[config.mk]
export PLATFORM = asap7
export DESIGN_NAME = morse_char_uart_tx_flat
export DESIGN_NICKNAME = d
export VERILOG_FILES = /design/src/rtl/morse_char_uart_tx_pkg.sv /design/src/rtl/morse_char_uart_tx_if.sv /design/src/rtl/morse_char_uart_tx_lut.sv /design/src/rtl/morse_char_uart_tx.sv /design/src/flat_wrapper.sv
export SDC_FILE = /design/constraint.sdc
export NUM_CORES = 1
export LEC_CHECK = 0
export BUFFER_PORTS_ARGS = -buffer_cell BUFx2_ASAP7_75t_R
export CAP_MARGIN = 20
export CORE_ASPECT_RATIO = 1.2
export CORE_MARGIN = 1.5
export CORE_UTILIZATION = 55
export CORNER = TC
export DETAILED_ROUTE_END_ITERATION = 7
export GPL_TIMING_DRIVEN = 0
export PLACE_DENSITY = 0.73
export SKIP_CTS_REPAIR_TIMING = 1
export SLEW_MARGIN = 40
export SYNTH_ARGS = -nofsm -noshare
export SYNTH_HDL_FRONTEND = slang
export SYNTH_SLANG_ARGS = --single-unit
[constraint.sdc]
# times in ps, capacitances in fF
create_clock -name clk -period 420 [get_ports clk]
set_input_delay 84 -clock clk [delete_from_list [all_inputs] [get_ports clk]]
set_output_delay 84 -clock clk [all_outputs]
set_load 5 [all_outputs]
[src/rtl/morse_char_uart_tx_pkg.sv]
// Shared encodings for the Morse character UART stage: symbol pairs,
// ASCII constants and the transmitter state type.
package morse_char_uart_tx_pkg;

    typedef logic [9:0] code_t;

    localparam logic [1:0] SYM_NONE = 2'b00;
    localparam logic [1:0] SYM_DOT  = 2'b10;
    localparam logic [1:0] SYM_DASH = 2'b11;

    localparam logic [7:0] CH_SPACE   = 8'h20;
    localparam logic [7:0] CH_INVALID = 8'h3F;

    typedef enum logic [1:0] {
        TX_IDLE  = 2'd0,
        TX_START = 2'd1,
        TX_DATA  = 2'd2,
        TX_STOP  = 2'd3
    } tx_state_t;

endpackage

[src/rtl/morse_char_uart_tx_if.sv]
// Code-side handshake between the keyer (master) and the character
// transmitter (slave).
interface morse_char_uart_tx_if;
    import morse_char_uart_tx_pkg::*;

    code_t code_in;
    logic  code_valid;
    logic  code_ready;

    modport master (output code_in, output code_valid, input  code_ready);
    modport slave  (input  code_in, input  code_valid, output code_ready);

endinterface

[src/rtl/morse_char_uart_tx_lut.sv]
// Combinational Morse decode: strips leading empty pairs, then maps the
// dot/dash sequence to ASCII, flagging gaps or unknown patterns as '?'.
module morse_lut
    import morse_char_uart_tx_pkg::*;
(
    input  code_t      code_in,
    output logic [7:0] ascii,
    output logic       invalid
);

    logic [2:0] len;
    logic [4:0] dash;
    logic       bad;
    logic [7:0] ch;

    always_comb begin
        len  = '0;
        dash = '0;
        bad  = 1'b0;
        for (int i = 0; i < 5; i++) begin
            if (code_in[2*i +: 2] != SYM_NONE) len = 3'(i + 1);
        end
        // Below the first symbol every pair must be a real dot or dash.
        for (int i = 0; i < 5; i++) begin
            if (i < int'(len)) begin
                if (!code_in[2*i + 1]) bad = 1'b1;
                dash[i] = code_in[2*i];
            end
        end
    end

    // Key: length, then first-sent symbol in the MSB, dash = 1.
    always_comb begin
        ch = 8'h00;
        case ({len, dash})
            {3'd1, 5'b00000}: ch = "E";
            {3'd1, 5'b00001}: ch = "T";
            {3'd2, 5'b00000}: ch = "I";
            {3'd2, 5'b00001}: ch = "A";
            {3'd2, 5'b00010}: ch = "N";
            {3'd2, 5'b00011}: ch = "M";
            {3'd3, 5'b00000}: ch = "S";
            {3'd3, 5'b00001}: ch = "U";
            {3'd3, 5'b00010}: ch = "R";
            {3'd3, 5'b00011}: ch = "W";
            {3'd3, 5'b00100}: ch = "D";
            {3'd3, 5'b00101}: ch = "K";
            {3'd3, 5'b00110}: ch = "G";
            {3'd3, 5'b00111}: ch = "O";
            {3'd4, 5'b00000}: ch = "H";
            {3'd4, 5'b00001}: ch = "V";
            {3'd4, 5'b00010}: ch = "F";
            {3'd4, 5'b00100}: ch = "L";
            {3'd4, 5'b00110}: ch = "P";
            {3'd4, 5'b00111}: ch = "J";
            {3'd4, 5'b01000}: ch = "B";
            {3'd4, 5'b01001}: ch = "X";
            {3'd4, 5'b01010}: ch = "C";
            {3'd4, 5'b01011}: ch = "Y";
            {3'd4, 5'b01100}: ch = "Z";
            {3'd4, 5'b01101}: ch = "Q";
            {3'd5, 5'b11111}: ch = "0";
            {3'd5, 5'b01111}: ch = "1";
            {3'd5, 5'b00111}: ch = "2";
            {3'd5, 5'b00011}: ch = "3";
            {3'd5, 5'b00001}: ch = "4";
            {3'd5, 5'b00000}: ch = "5";
            {3'd5, 5'b10000}: ch = "6";
            {3'd5, 5'b11000}: ch = "7";
            {3'd5, 5'b11100}: ch = "8";
            {3'd5, 5'b11110}: ch = "9";
            default:          ch = 8'h00;
        endcase
    end

    always_comb begin
        ascii   = ch;
        invalid = 1'b0;
        if (len == 3'd0) begin
            ascii = CH_SPACE;
        end else if (bad || ch == 8'h00) begin
            ascii   = CH_INVALID;
            invalid = 1'b1;
        end
    end

endmodule

[src/rtl/morse_char_uart_tx.sv]
// Morse character stage: decodes finished symbol vectors, queues the ASCII
// in a small FIFO and sends each character as an 8N1 UART frame.
module morse_char_uart_tx
    import morse_char_uart_tx_pkg::*;
#(
    parameter int CLK_FREQ_HZ = 25_000_000,
    parameter int BAUD        = 9600,
    parameter int FIFO_DEPTH  = 4
) (
    input  logic                        clk,
    input  logic                        rst_n,
    morse_char_uart_tx_if.slave         code_if,
    output logic [7:0]                  char_out,
    output logic                        char_valid,
    output logic                        err_invalid,
    output logic                        overflow,
    output logic                        tx,
    output logic                        tx_busy
);

    localparam int DIV = CLK_FREQ_HZ / BAUD;
    localparam int CW  = (DIV > 1) ? $clog2(DIV) : 1;
    localparam int AW  = $clog2(FIFO_DEPTH);
    localparam logic [CW-1:0] CNT_LAST = CW'(DIV - 1);
    localparam logic [AW:0]   CNT_FULL = (AW + 1)'(FIFO_DEPTH);

    logic [7:0] lut_ascii;
    logic       lut_invalid;

    morse_lut u_lut (
        .code_in (code_if.code_in),
        .ascii   (lut_ascii),
        .invalid (lut_invalid)
    );

    logic [7:0]    mem [FIFO_DEPTH];
    logic [AW-1:0] wr_ptr, rd_ptr;
    logic [AW:0]   count_q;
    logic          push, pop;

    assign code_if.code_ready = (count_q < CNT_FULL);
    assign push               = code_if.code_valid && code_if.code_ready;

    always_ff @(posedge clk) begin
        if (push) mem[wr_ptr] <= lut_ascii;
    end

    always_ff @(posedge clk or negedge rst_n) begin
        if (!rst_n) begin
            wr_ptr      <= '0;
            rd_ptr      <= '0;
            count_q     <= '0;
            char_out    <= 8'h00;
            char_valid  <= 1'b0;
            err_invalid <= 1'b0;
            overflow    <= 1'b0;
        end else begin
            if (push) wr_ptr <= wr_ptr + AW'(1);
            if (pop)  rd_ptr <= rd_ptr + AW'(1);
            case ({push, pop})
                2'b10:   count_q <= count_q + (AW + 1)'(1);
                2'b01:   count_q <= count_q - (AW + 1)'(1);
                default: count_q <= count_q;
            endcase
            if (push) char_out <= lut_ascii;
            char_valid  <= push;
            err_invalid <= push && lut_invalid;
            overflow    <= code_if.code_valid && !code_if.code_ready;
        end
    end

    tx_state_t     state_q, state_d;
    logic [CW-1:0] cnt_q, cnt_d;
    logic [2:0]    bit_q, bit_d;
    logic [7:0]    sh_q, sh_d;

    // tx and tx_busy are registered from the state, so the line lags the
    // FSM by one cycle and stays glitch-free.
    always_ff @(posedge clk or negedge rst_n) begin
        if (!rst_n) begin
            state_q <= TX_IDLE;
            cnt_q   <= '0;
            bit_q   <= '0;
            sh_q    <= '0;
            tx      <= 1'b1;
            tx_busy <= 1'b0;
        end else begin
            state_q <= state_d;
            cnt_q   <= cnt_d;
            bit_q   <= bit_d;
            sh_q    <= sh_d;
            tx      <= (state_q == TX_START) ? 1'b0 :
                       (state_q == TX_DATA)  ? sh_q[0] : 1'b1;
            tx_busy <= (state_q != TX_IDLE);
        end
    end

    always_comb begin
        state_d = state_q;
        cnt_d   = cnt_q + CW'(1);
        bit_d   = bit_q;
        sh_d    = sh_q;
        pop     = 1'b0;
        case (state_q)
            TX_IDLE: begin
                cnt_d = '0;
                if (count_q != '0) begin
                    pop     = 1'b1;
                    sh_d    = mem[rd_ptr];
                    state_d = TX_START;
                end
            end
            TX_START: if (cnt_q == CNT_LAST) begin
                cnt_d   = '0;
                bit_d   = '0;
                state_d = TX_DATA;
            end
            TX_DATA: if (cnt_q == CNT_LAST) begin
                cnt_d = '0;
                sh_d  = {1'b0, sh_q[7:1]};
                bit_d = bit_q + 3'd1;
                if (bit_q == 3'd7) state_d = TX_STOP;
            end
            TX_STOP: if (cnt_q == CNT_LAST) begin
                cnt_d   = '0;
                state_d = TX_IDLE;
            end
            default: state_d = TX_IDLE;
        endcase
    end

endmodule

[src/flat_wrapper.sv]
// flat-port wrapper written by rule: the top's interface ports become plain ports
module morse_char_uart_tx_flat import morse_char_uart_tx_pkg::*;
#(
    parameter int CLK_FREQ_HZ = 25_000_000,
    parameter int BAUD        = 9600,
    parameter int FIFO_DEPTH  = 4
)
  (clk, rst_n, char_out, char_valid, err_invalid, overflow, tx, tx_busy, code_if_code_in, code_if_code_valid, code_if_code_ready);
  morse_char_uart_tx_if code_if_i ();
  input  logic clk;
  input  logic rst_n;
  output logic [7:0] char_out;
  output logic char_valid;
  output logic err_invalid;
  output logic overflow;
  output logic tx;
  output logic tx_busy;
  input wire logic [$bits(code_if_i.code_in)-1:0] code_if_code_in;
  input wire logic [$bits(code_if_i.code_valid)-1:0] code_if_code_valid;
  output wire logic [$bits(code_if_i.code_ready)-1:0] code_if_code_ready;
  assign code_if_i.code_in = code_if_code_in;
  assign code_if_i.code_valid = code_if_code_valid;
  assign code_if_code_ready = code_if_i.code_ready;
  morse_char_uart_tx #(.CLK_FREQ_HZ(CLK_FREQ_HZ), .BAUD(BAUD), .FIFO_DEPTH(FIFO_DEPTH)) u_core (.clk(clk), .rst_n(rst_n), .code_if(code_if_i), .char_out(char_out), .char_valid(char_valid), .err_invalid(err_invalid), .overflow(overflow), .tx(tx), .tx_busy(tx_busy));
endmodule
Yosys cells after proc, flatten, opt, wreduce, memory -nomap -nowiden
Memory sizes are Yosys's and may differ from the RTL's.
Index checks and enable logic that the tools add are counted.
{"block": "totals", "input_bits": 13, "regBits": 45, "n_memories": 1, "ramBits": 32}
{"block": "classes", "n_lt_le_gt_ge": 6, "n_mux": 46, "n_eq_ne": 48, "addsub": 6, "reduce_logical": 22}
{"name": "u_core.mem", "words": 4, "word_bits": 8, "rd": 1, "rd_clocked_by_memory_dff": 0, "write_ports": 1, "line_no": "morse_char_uart_tx.sv:36", "rtl": "logic [7:0] mem [FIFO_DEPTH];"}
{"operator": "$pmux 7 s36", "count": 1}
{"operator": "$eq 8x8->1 const B", "count": 22}
{"operator": "$eq 8x7->1 const B", "count": 12}
{"operator": "$mux 8", "count": 4}
{"operator": "$mux 1", "count": 24}
{"operator": "$pmux 12 s2", "count": 1}
{"operator": "$mux 3", "count": 6}
{"operator": "$reduce_bool 2->1", "count": 9}
{"operator": "$eq 8x6->1 const B", "count": 2}
{"operator": "$pmux 8 s2", "count": 1}
{"operator": "$add 12x1->12 const B", "count": 1}
{"operator": "$eq 12x12->1 const B", "count": 1}
{"operator": "$mux 12", "count": 1}
{"operator": "$pmux 3 s2", "count": 2}
{"operator": "$mux 2", "count": 5}
{"operator": "$logic_not 8->1", "count": 1}
{"operator": "$pmux 2 s4", "count": 1}
{"operator": "$add 3x1->3 const B", "count": 2}
{"operator": "$eq 2x2->1 const B", "count": 3}
{"operator": "$lt 1x3->1 const A", "count": 2}
{"operator": "$lt 2x3->1 const A", "count": 2}
{"operator": "$ne 2x2->1 const B", "count": 3}
{"operator": "$reduce_and 3->1", "count": 2}
{"operator": "$reduce_and 5->1", "count": 1}
{"operator": "14 further kinds", "count": 19}

Logic depth before layout (Yosys ltp)
Gate-level depths: netlist of the first run.
{"block": "logic_depth", "ltp_word": 20, "ltp_mapped": 10, "depth_no_buf": 7}

Cells and area by module
Synthesis of the first run repeated with hierarchy kept, for this count alone.
{"block": "hier_totals", "cells_unflattened": 489, "area_unflattened_um2": 64.123}
{"mod": "morse_char_uart_tx", "area_each_um2": 52.357, "cells_each": 368, "instances": 1}
{"mod": "morse_lut", "area_each_um2": 11.766, "cells_each": 121, "instances": 1}

Worst setup path before layout of the first run
No wires, ideal clock.
{"block": "synth_timing", "kind": "input -> register", "from": "in code_if_code_in[8]", "to": "reg u_core.char_out[3]", "t_arrival_ps": 339.8, "path_slack_ps": 52.7, "n_path_buf": 2, "setup_ps": 27.5, "cell_stages": 9, "path_cell_list": "BUFx2 NOR2x1 AND5x1 AO21x1 OR5x1 OA21x2 BUFx6f AND5x2 OAI22x1"}
{"block": "synth_between", "elab_chain_cells": 15, "elab_cells_between_ends": 63}
{"item": "from (decl)", "line_no": "flat_wrapper.sv:18", "rtl": "input wire logic [$bits(code_if_i.code_in)-1:0] code_if_code_in;"}
{"item": "$reduce_bool 2->1", "line_no": "morse_char_uart_tx_lut.sv:21", "rtl": "if (code_in[2*i +: 2] != SYM_NONE) len = 3'(i + 1);"}
{"item": "$mux 3", "line_no": "morse_char_uart_tx_lut.sv:21"}
{"item": "$lt 1x3->1", "line_no": "morse_char_uart_tx_lut.sv:25", "rtl": "if (i < int'(len)) begin"}
{"item": "$mux 1", "line_no": "morse_char_uart_tx_lut.sv:25"}
{"item": "$mux 1", "line_no": "morse_char_uart_tx_lut.sv:26", "rtl": "if (!code_in[2*i + 1]) bad = 1'b1;"}
{"item": "$mux 1", "line_no": "morse_char_uart_tx_lut.sv:25"}
{"item": "$mux 1", "line_no": "morse_char_uart_tx_lut.sv:26"}
{"item": "$mux 1", "line_no": "morse_char_uart_tx_lut.sv:25"}
{"item": "$mux 1", "line_no": "morse_char_uart_tx_lut.sv:26"}
{"item": "$mux 1", "line_no": "morse_char_uart_tx_lut.sv:25"}
{"item": "$mux 1", "line_no": "morse_char_uart_tx_lut.sv:26"}
{"item": "$mux 1", "line_no": "morse_char_uart_tx_lut.sv:25"}
{"item": "$logic_or 1x1->1", "line_no": "morse_char_uart_tx_lut.sv:81", "rtl": "end else if (bad || ch == 8'h00) begin"}
{"item": "$mux 8", "line_no": "morse_char_uart_tx_lut.sv:81"}
{"item": "$mux 8 (*)", "line_no": "morse_char_uart_tx_lut.sv:79", "rtl": "if (len == 3'd0) begin"}
{"item": "to (signal assigned)", "line_no": "morse_char_uart_tx.sv:65", "rtl": "if (push) char_out <= lut_ascii;"}
{"item": "to (decl)", "line_no": "morse_char_uart_tx.sv:13", "rtl": "output logic [7:0] char_out,"}
Mark *: on every way between the ends. The rest lies on a longest branch, timed or not.
A chain may end at the register's enable or synchronous reset.

Worst setup path in the final report of the first run
{"block": "layout_timing", "from": "reg u_core.cnt_q[0]", "to": "reg u_core.cnt_q[11]"}
{"block": "layout_between", "elab_chain_cells": 3, "elab_cells_between_ends": 4}
{"item": "from (decl)", "line_no": "morse_char_uart_tx.sv:73", "rtl": "logic [CW-1:0] cnt_q, cnt_d;"}
{"item": "from (signal assigned)", "line_no": "morse_char_uart_tx.sv:89", "rtl": "cnt_q <= cnt_d;"}
{"item": "$add 12x1->12 / $eq 12x12->1 (equally long branches)"}
{"item": "$mux 12 (*)", "line_no": "morse_char_uart_tx.sv:113, morse_char_uart_tx.sv:118, morse_char_uart_tx.sv:124"}
{"item": "$pmux 12 s2 (*)", "line_no": "morse_char_uart_tx.sv:104", "rtl": "case (state_q)"}
{"item": "net u_core.cnt_d[11]", "line_no": "morse_char_uart_tx.sv:73"}
The timed path passes the listed nets; every way through them passes the cells marked *.

==> results.py, run 1 <==
metrics = {
    "yosys": {
        "synth_compound_area_frac": 0.239,
        "yosys.area_share.simple": 0.232,
        "ys.flop_type": "DFFASRHQNx1",
        "netlist_top_cells_area": "DFFASRHQNx1 (28%), DFFHQNx1 (14%), OAI22x1 (6.8%)",
        "synthTopCellsByCount": "INVx1 (61), DFFASRHQNx1 (43), AND3x1 (29), AO21x1 (29), NAND2x1 (29)",
        "synth_comb_area_leader": "compound AO/OA/AOI/OAI gates",
        "yosys.area.top_type": "DFFASRHQNx1",
        "seq_area_frac_synth": 0.420,
        "yosysWarnings": 1,
        "synth.most_common_cell": "INVx1",
        "synth_fa_ha_area_frac": 0,
        "avgSynthCellArea_um2": 0.135,
        "syn_inst": 430,
        "yosys_register_bits": 71,
        "synth.distinct_cells": 34,
        "synth_area_um2": 58.2,
        "synth_xor_area_frac": 0.0303,
        "synth_top_area_frac": 0.280,
        "synthArstFlopShare": 0.606,
    },
    "worst_setup_path": {
        "crit_required_ps": 468,
        "crit_start": "u_core.cnt_q[0]",
        "critPathLaunchType": "flip-flop",
        "cp-end-kind": "flip-flop",
        "cpMaxStageDelayCell": "DFFASRHQNx1",
        "path_buf_inv": 0,
        "worstPathMaxFanout": 6,
        "r2r_setup_slack_ps": 60,
        "critPathKind": "flip-flop to flip-flop",
        "slowest_delay_ps": 81,
        "cp_common_cell": "OR3x1",
        "crit_chain": "OR4x1, OR3x1, OR3x1, OR2x2, OR3x1, XOR2x2, AND2x2",
        "reg2reg_from": "u_core.cnt_q[0]",
        "cp_top_family": "simple AND/OR/NAND/NOR gates",
        "critPathArrivalTime_ps": 408,
    },
    "clock_network": {
        "cts_buffer_depth": 2,
        "clk_latency_ps": 62,
        "cts_tree": "built",
        "clock-root-buffer": "BUFx4",
        "cts-buffers-inserted": 9,
        "clock_sinks": 71,
        "htree_num_levels": 3,
        "clk_pin_slew_ps": 22,
    },
    "route": {
        "drtIter0Drc": 100,
        "dr_wl_m4_um": 63,
        "wl_per_cell_um": 1.76,
        "dr_wl_m3_um": 598,
        "wirelength_m2_um": 365,
        "drtPass1Iterations": 2,
        "ant_nets": 0,
        "routed_wl_um": 1040,
        "vias_per_cell": 6.78,
        "vias": 4028,
        "drc": 0,
        "highest_layer": "M5",
    },
    "finish": {
        "layout-drive-gt1-share": 0.277,
        "area_delta_synth_final_pct": 14.1,
        "diodes": 0,
        "fin_cells": 594,
        "nNetsFinal": 520,
    },
    "timing": {
        "relSlewSlack": 0.768,
        "whs_ps": 17.0,
        "max_slew.worst_pin.slew_ps": 74.2,
        "final_hold_viol_count": 0,
        "fmax_mhz": 2780,
        "min_period_ps": 360,
        "clock_skew_ps": 4.39,
        "layout_worst_path_cycle_share": 0.858,
        "rsz0062_at_grt": "no",
        "setup_viol": 0,
        "fin_setup_tns_ps": 0,
        "slew_violations": 0,
    },
    "floorplanning": {
        "die_x_um": 12.4,
        "rows": 41,
        "coreArea_um2": 103,
        "die_h_um": 14.3,
        "initial_core_util": 0.563,
        "num_io_pins": 27,
        "die_area_um2": 177,
    },
    "power": {
        "clockPowerShare": 0.285,
        "leakagePower_nw": 55.0,
        "combPwrFrac": 0.207,
        "switching_share": 0.294,
        "peakVddDrop_v": 0.00311,
        "p_sw_mw": 0.152,
        "power.internal_mw": 0.365,
        "power_per_cell_area_mw_per_mm2": 7780,
        "seqPwrFrac": 0.507,
    },
    "placement": {
        "dp_cells": 576,
        "gp_congestion": 0.527,
        "portBuffers": 22,
        "dp.final_hpwl_um": 822,
    },
    "grt": {
        "grt_start_max_net_pins": 44,
        "track_usage": 0.0733,
        "grt_pass1_vias": 3788,
        "grt_overflow": 0,
        "grt_pass1_wl_um": 1740,
    },
    "job": {
        "cap_viol_max_count": 0,
    },
    "worst_hold_path": {
        "hp-class": "input pin to async pin",
    },
    "status": {
        "status": "finished clean",
    },
}
## final cells by class
| class | instances | area [µm²] |
|---|---|---|
| tie cells | 44 | 1.92 |
| inverters | 61 | 2.67 |
| fillers | 587 | 37.0 |
| well taps | 82 | 2.39 |
| flip-flops and latches | 71 | 24.5 |
| clock inverters | 1 | 0.0729 |
| repair buffers | 24 | 2.07 |
| plain buffers | 22 | 1.82 |
| multi-input cells | 274 | 29.2 |
| clock buffers | 15 | 1.85 |
## metal layers
metal / GRT usage / up-vias
M1: - / 1599
M2: 0.151 / 2227
M3: 0.166 / 179
M4: 0.0182 / 23
M5: 0.0184 / 0
M6: 0 / 0
M7: 0 / -
## worst register-to-register path, stage by stage (launching register included)
cell and delay, ps:
DFFASRHQNx1 81, OR4x1 56, OR3x1 44, OR3x1 40, OR2x2 33, OR3x1 36
XOR2x2 36, AND2x2 19
## registers in the layout, indices dropped and copies added, names as in the netlist
signal              cells
u_core.bit_q            3
u_core.char_out         7
u_core.char_valid       1
u_core.cnt_q           12
u_core.count_q          3
u_core.err_invalid      1
u_core.mem             28
u_core.overflow         1
u_core.rd_ptr           2
u_core.sh_q             7
u_core.state_q          2
u_core.tx               1
u_core.tx_busy          1
u_core.wr_ptr           2
## cells in the final DEF, fill, tap and decap left out, types with 2 or more instances in the layout
master       instances
AND2x2              21
AND3x1              29
AND4x1               6
AND4x2               2
AO21x1              29
AO22x1               3
AO32x1               3
AOI211x1             6
AOI21x1              9
BUFx10               4
BUFx2               43
BUFx4                9
BUFx6f               3
DFFASRHQNx1         43
DFFHQNx1            28
INVx1               61
NAND2x1             29
NOR2x1              16
OA211x2             19
OA21x2              14
OAI21x1              4
OAI22x1             27
OR2x2               10
OR3x1               17
OR4x1               10
OR5x1                3
TIEHIx1             43
XNOR2x2              7
XOR2x2               4
## cell families (layout without fill, tap and decap cells)
logic type | Yosys count | in the layout
and+or+nand+nor | 146 | 146
AOI/OAI and AO/OA | 117 | 117
buffers and inverters | 83 | 123
DFF | 71 | 71
xor gates and xnor gates | 11 | 11
other | 2 | 44
## through the flow
step	setup WS (ps)	power [mW]	cell area, µm²	util
global route	53.8	0.532	66.5	0.643
CTS	62.1	0.518	66.0	0.638
floorplan	52.7	0.351	60.1	-
finish	59.7	0.517	66.5	0.643
detailed placement	6.90	0.375	64.1	0.619
global placement	6.93	0.373	64.1	0.619
## path summary, 6_finish.rpt
check,end,cells past startpoint
setup / recovery,u_core.cnt_q[11],7
max in group asynchronous,u_core.tx,2
hold reg to reg,u_core.mem[1][4],1
min in group clk,u_core.overflow,2
setup reg to reg,u_core.cnt_q[11],7
hold / removal,u_core.cnt_q[0],1
## power by group through the flow
stage                     sequential (mW)  combinational [mW]  clock, mW
final                               0.262               0.107      0.148
after CTS                           0.262               0.106      0.149
after global routing                0.265               0.112      0.155
after floorplan                     0.265              0.0860          0
after detailed placement            0.269               0.106          0
after global placement              0.268               0.105          0
No activity file was read; power rests on OpenSTA's default activity.
==> inputs of run 2 (changes only) <==
--- a/config.mk
+++ b/config.mk
@@ -7,13 +7,15 @@
 export LEC_CHECK = 0
 export BUFFER_PORTS_ARGS = -buffer_cell BUFx2_ASAP7_75t_R
 export CAP_MARGIN = 20
+export CELL_PAD_IN_SITES_DETAIL_PLACEMENT = 1
+export CELL_PAD_IN_SITES_GLOBAL_PLACEMENT = 1
 export CORE_ASPECT_RATIO = 1.2
 export CORE_MARGIN = 1.5
-export CORE_UTILIZATION = 55
+export CORE_UTILIZATION = 49
 export CORNER = TC
 export DETAILED_ROUTE_END_ITERATION = 7
 export GPL_TIMING_DRIVEN = 0
-export PLACE_DENSITY = 0.73
+export PLACE_DENSITY = 0.82
 export SKIP_CTS_REPAIR_TIMING = 1
 export SLEW_MARGIN = 40
 export SYNTH_ARGS = -nofsm -noshare
==> run 2 against run 1 <==
Sequential power is essentially flat. Utilization decreased by 6.7 points. Final cell count increased by 0.67%. Sequential cell count unchanged. Non-clock buffer count unchanged. Largest power group unchanged. Die area grew 9.4%. Fmax decreased by 1.5%. Clock power hardly changed.
==> results.py, run 2 (synthesis gave the netlist of run 1 again) <==
metrics = {
    "worst_setup_path": {
        "crit_required_ps": 466,
        "cp-end-kind": "flip-flop",
        "critPathArrivalTime_ps": 412,
        "critPathLaunchType": "flip-flop",
        "worstPathMaxFanout": 6,
        "critPathKind": "flip-flop to flip-flop",
        "r2r_setup_slack_ps": 54,
    },
    "timing": {
        "final_hold_viol_count": 0,
        "fin_ws_ps": 54.3,
        "fin_setup_tns_ps": 0,
        "relSlewSlack": 0.768,
        "layout_worst_path_cycle_share": 0.871,
        "min_period_ps": 366,
        "rsz0062_at_grt": "no",
        "clock_skew_ps": 4.43,
        "setup_viol": 0,
        "fmax_mhz": 2730,
        "slew_violations": 0,
        "max_slew.worst_pin.slew_ps": 74.2,
    },
    "clock_network": {
        "cts-buffers-inserted": 9,
        "clock-root-buffer": "BUFx4",
        "htree_num_levels": 3,
        "cts_tree": "built",
        "clk_pin_slew_ps": 22,
        "cts_buffer_depth": 2,
        "clk_latency_ps": 64,
        "clock_sinks": 71,
    },
    "power": {
        "power_per_cell_area_mw_per_mm2": 7780,
        "peakVddDrop_v": 0.00350,
        "leakagePower_nw": 54.7,
    },
    "route": {
        "vias_per_cell": 6.80,
        "ant_nets": 0,
        "routed_wl_um": 1150,
        "drtIter0Drc": 83,
        "wl_per_cell_um": 1.92,
        "vias": 4065,
        "drtPass1Iterations": 3,
        "drc": 0,
    },
    "finish": {
        "top_register": "u_core.mem",
        "final_cell_area_um2": 66.4,
        "mostFrequentLayoutCell": "INVx1",
        "layout-drive-gt1-share": 0.277,
        "nNetsFinal": 520,
        "multi_input_area_um2": 29.2,
        "final_cell_mix": "INVx1 (61), BUFx2 (43), DFFASRHQNx1 (43), TIEHIx1 (43)",
        "reg_top3": "u_core.mem (28), u_core.cnt_q (12)",
        "largest_register_ffs": 28,
        "area_delta_synth_final_pct": 14.1,
        "diodes": 0,
        "register_area_um2": 24.5,
        "fin_cells": 598,
        "fill_cells": 832,
    },
    "grt": {
        "track_usage": 0.0739,
        "grt_pass1_vias": 3882,
        "grt_pass1_wl_um": 1890,
        "grt_overflow": 0,
        "grt_start_max_net_pins": 44,
    },
    "placement": {
        "pre_cts_slack_ps": 5.78,
        "dpl_cell_area_um2": 64.2,
        "gp_congestion": 0.517,
        "portBuffers": 22,
        "dp_cells": 580,
        "dp.final_hpwl_um": 883,
    },
    "floorplanning": {
        "coreArea_um2": 115,
        "die_x_um": 13.0,
        "num_io_pins": 27,
        "die_area_um2": 194,
        "initial_core_util": 0.505,
        "die_h_um": 14.9,
        "rows": 43,
    },
    "status": {
        "status": "finished clean",
    },
    "job": {
        "cap_viol_max_count": 0,
    },
    "worst_hold_path": {
        "hp-class": "input pin to async pin",
    },
}
==> run 2: cell types whose count changed in the layout (fill, tap and decap cells not counted) <==
| cell | previous run | this run |
|---|---|---|
| BUFx10 | 4 | 3 |
| BUFx12 | 0 | 1 |
| BUFx12f | 1 | 0 |
| BUFx4f | 0 | 1 |
| BUFx6f | 3 | 4 |
| BUFx8 | 1 | 0 |
==> run 2: report_power, final <==
| group | internal [mW] | total, mW | leakage, nW | switching [mW] |
|---|---|---|---|---|
| Combinational | 0.0535 | 0.108 | 38.8 | 0.0546 |
| Sequential | 0.230 | 0.262 | 13.6 | 0.0326 |
| Clock | 0.0780 | 0.147 | 2.34 | 0.0685 |
| Total | 0.361 | 0.517 | 54.7 | 0.156 |
==> run 2: final timing paths <==
kind,endpoint,start,cells past startpoint
setup / recovery,u_core.cnt_q[11],u_core.cnt_q[0],7
setup reg to reg,u_core.cnt_q[11],u_core.cnt_q[0],7
max in group asynchronous,u_core.tx,rst_n,2
hold / removal,u_core.cnt_q[2],rst_n,1
min in group clk,u_core.overflow,code_if_code_valid,2
hold reg to reg,u_core.mem[1][4],u_core.mem[1][4],1
==> run 2: layer usage <==
metal | vias up | wire (µm) | track usage
M4 | 27 | 61 | 0.0222
M5 | 0 | 21 | 0.0185
M7 | - | 0 | 0
M6 | 0 | 0 | 0
M2 | 2287 | 436 | 0.155
M3 | 152 | 630 | 0.161
M1 | 1599 | - | -
==> run 2: worst max-delay path, stage by stage (launching register included) <==
cell and delay (ps):
DFFASRHQNx1 81, OR4x1 56, OR3x1 44, OR3x1 42, OR2x2 34, OR3x1 36, XOR2x2 36, AND2x2 19
==> run 2: metrics by stage <==
stage	hold WS, ps	total power, mW	utilization
detailed placement	52.5	0.376	0.556
floorplan	50.3	0.351	-
CTS	42.2	0.517	0.573
finish	19.8	0.517	0.576
global route	17.4	0.532	0.576
global placement	52.0	0.373	0.556
==> run 2: final cells by class <==
| class | count | share of cell area |
|---|---|---|
| Clock inverter | 1 | 0.00110 |
| Sequential cell | 71 | 0.368 |
| Buffer | 22 | 0.0274 |
| Tie cell | 44 | 0.0290 |
| Inverter | 61 | 0.0402 |
| Multi-Input combinational cell | 274 | 0.439 |
| Tap cell | 86 | 0.0378 |
| Clock buffer | 15 | 0.0270 |
| Timing Repair Buffer | 24 | 0.0299 |
==> inputs of run 3 (changes only) <==
--- a/config.mk
+++ b/config.mk
@@ -11,12 +11,13 @@
 export CELL_PAD_IN_SITES_GLOBAL_PLACEMENT = 1
 export CORE_ASPECT_RATIO = 1.2
 export CORE_MARGIN = 1.5
-export CORE_UTILIZATION = 49
+export CORE_UTILIZATION = 44
 export CORNER = TC
 export DETAILED_ROUTE_END_ITERATION = 7
 export GPL_TIMING_DRIVEN = 0
-export PLACE_DENSITY = 0.82
+export PLACE_DENSITY = 0.78
 export SKIP_CTS_REPAIR_TIMING = 1
+export SKIP_LAST_GASP = 1
 export SLEW_MARGIN = 40
 export SYNTH_ARGS = -nofsm -noshare
 export SYNTH_HDL_FRONTEND = slang
==> constraint.sdc (replaced) <==
# times in ps, capacitances in fF
create_clock -name clk -period 300 [get_ports clk]
set_input_delay 60 -clock clk [delete_from_list [all_inputs] [get_ports clk]]
set_output_delay 60 -clock clk [all_outputs]
set_load 5 [all_outputs]
==> run 3 against run 2 <==
The flow now finishes with violations (setup timing). Final cell count grew 4.8%. Sequential cell count unchanged. Utilization decreased by 4.0 points. Critical path depth unchanged. Sequential share of layout area down 1.8 points. Via count is 0.17% higher. Fmax up 8.0%. Wire length rose by 4.4%. Clock skew up 0.34 ps. Worst setup slack worse by 93 ps. Combinational power increased by 43%. Largest cell class unchanged.
==> results.py, run 3 (synthesis gave the netlist of run 1 again) <==
metrics = {
    "route": {
        "wirelength_m2_um": 432,
        "drtIter0Drc": 67,
        "vias_per_cell": 6.49,
        "dr_wl_m4_um": 49,
        "wl_per_cell_um": 1.91,
        "highest_layer": "M5",
        "vias": 4072,
        "routed_wl_um": 1200,
        "ant_nets": 0,
        "drc": 0,
        "dr_wl_m3_um": 694,
        "drtPass1Iterations": 4,
    },
    "finish": {
        "mostFrequentLayoutCell": "INVx1",
        "layout-drive-gt1-share": 0.329,
        "final_cell_area_um2": 69.8,
        "nNetsFinal": 543,
        "reg_top3": "u_core.mem (28), u_core.cnt_q (12)",
        "area_delta_synth_final_pct": 19.8,
        "final_cell_mix": "INVx1 (59), DFFASRHQNx1 (43), TIEHIx1 (43)",
        "top_register": "u_core.mem",
        "diodes": 0,
        "largest_register_ffs": 28,
        "fill_cells": 923,
    },
    "worst_setup_path": {
        "cp_top_family": "simple AND/OR/NAND/NOR gates",
        "cp_common_cell": "OR3x1",
        "crit_chain": "OR4x1, OR3x1, OR3x1, OR2x2, OR3x1, XOR2x2, AND2x2",
        "r2r_setup_slack_ps": -39,
        "rr_worst_depth": 7,
        "reg2reg_from": "u_core.cnt_q[0]",
        "critPathLaunchType": "flip-flop",
        "critPathKind": "flip-flop to flip-flop",
        "cpMaxStageDelayCell": "DFFASRHQNx1",
        "cp.depth": 7,
        "cp-end-kind": "flip-flop",
        "crit_required_ps": 346,
        "crit_start": "u_core.cnt_q[0]",
        "slowest_delay_ps": 77,
        "critPathArrivalTime_ps": 384,
        "endpoint": "u_core.cnt_q[11]",
        "path_buf_inv": 0,
        "worstPathMaxFanout": 5,
        "r2r-end": "u_core.cnt_q[11]",
    },
    "clock_network": {
        "clk_latency_ps": 63,
        "clock-root-buffer": "BUFx4",
        "cts-buffers-inserted": 9,
        "cts_tree": "built",
        "clk_pin_slew_ps": 22,
        "clock_sinks": 71,
        "htree_num_levels": 3,
        "cts_buffer_depth": 2,
    },
    "floorplanning": {
        "die_x_um": 13.5,
        "rows": 46,
        "die_h_um": 15.6,
        "coreArea_um2": 130,
        "num_io_pins": 27,
        "initial_core_util": 0.448,
        "die_area_um2": 211,
    },
    "timing": {
        "setup_viol": 9,
        "fmax_mhz": 2950,
        "slew_violations": 0,
        "clock_skew_ps": 4.77,
        "relSlewSlack": 0.573,
        "min_period_ps": 339,
        "layout_worst_path_cycle_share": 1.13,
        "max_slew.worst_pin.slew_ps": 137,
        "rsz0062_at_grt": "yes",
        "final_hold_viol_count": 0,
        "fin_ws_ps": -38.8,
    },
    "grt": {
        "grt_overflow": 0,
        "grt_pass1_wl_um": 1930,
        "grt_start_max_net_pins": 44,
        "grt_pass1_vias": 3923,
        "track_usage": 0.0698,
    },
    "status": {
        "violations": "setup timing",
        "status": "complete, but fails checks",
    },
    "power": {
        "total_power_mw": 0.704,
        "leakagePower_nw": 61.4,
        "power_per_cell_area_mw_per_mm2": 10100,
        "peakVddDrop_v": 0.00449,
    },
    "placement": {
        "gp_congestion": 0.522,
        "portBuffers": 22,
        "dp.final_hpwl_um": 908,
        "dpl_cell_area_um2": 65.9,
    },
    "job": {
        "cap_viol_max_count": 0,
    },
    "worst_hold_path": {
        "hp-class": "input pin to async pin",
    },
}
## run 3: how the worst min path moves through the flow
stage | to | slack (ps) | cells after the start
after global routing | u_core.cnt_q[8] | 7 | 1
after global placement | u_core.mem[2][2] | 52 | 1
after floorplan | u_core.tx | 33 | 0
after detailed placement | u_core.mem[1][4] | 53 | 1
after CTS | u_core.overflow | 16 | 2
final | u_core.cnt_q[8] | 11 | 1
## run 3: power breakdown
group	switching, mW	internal [mW]
registers	0.0465	0.322
logic	0.0780	0.0761
clock network	0.0958	0.0863
total	0.220	0.484
## run 3: stage by stage
step | util | cells | setup slack (ps) | hold slack (ps) | setup TNS (ps)
5_1_grt | 0.536 | 627 | -45.0 | 6.72 | -113
2_1_floorplan | - | 472 | -38.5 | 33.3 | -785
4_1_cts | 0.519 | 602 | -61.3 | 15.8 | -268
6_report | 0.536 | 627 | -38.8 | 11.4 | -70.2
3_3_place_gp | 0.506 | 586 | -70.9 | 52.3 | -2081
3_5_place_dp | 0.506 | 586 | -70.8 | 52.5 | -2108
## run 3: layer usage
| metal | up-vias | global-route usage |
|---|---|---|
| M5 | 0 | 0.0192 |
| M4 | 23 | 0.0155 |
| M2 | 2283 | 0.141 |
| M7 | - | 0 |
| M6 | 0 | 0 |
| M3 | 121 | 0.159 |
| M1 | 1645 | - |
## run 3: final cells by class
class | count | area (µm²) | area share
flip-flops and latches | 71 | 24.5 | 0.351
well taps | 92 | 2.68 | 0.0384
inverters | 61 | 2.73 | 0.0391
plain buffers | 21 | 2.22 | 0.0318
repair buffers | 48 | 3.97 | 0.0568
clock inverters | 3 | 0.190 | 0.00272
tie cells | 44 | 1.92 | 0.0276
clock buffers | 13 | 1.43 | 0.0205
multi-input cells | 274 | 30.2 | 0.433
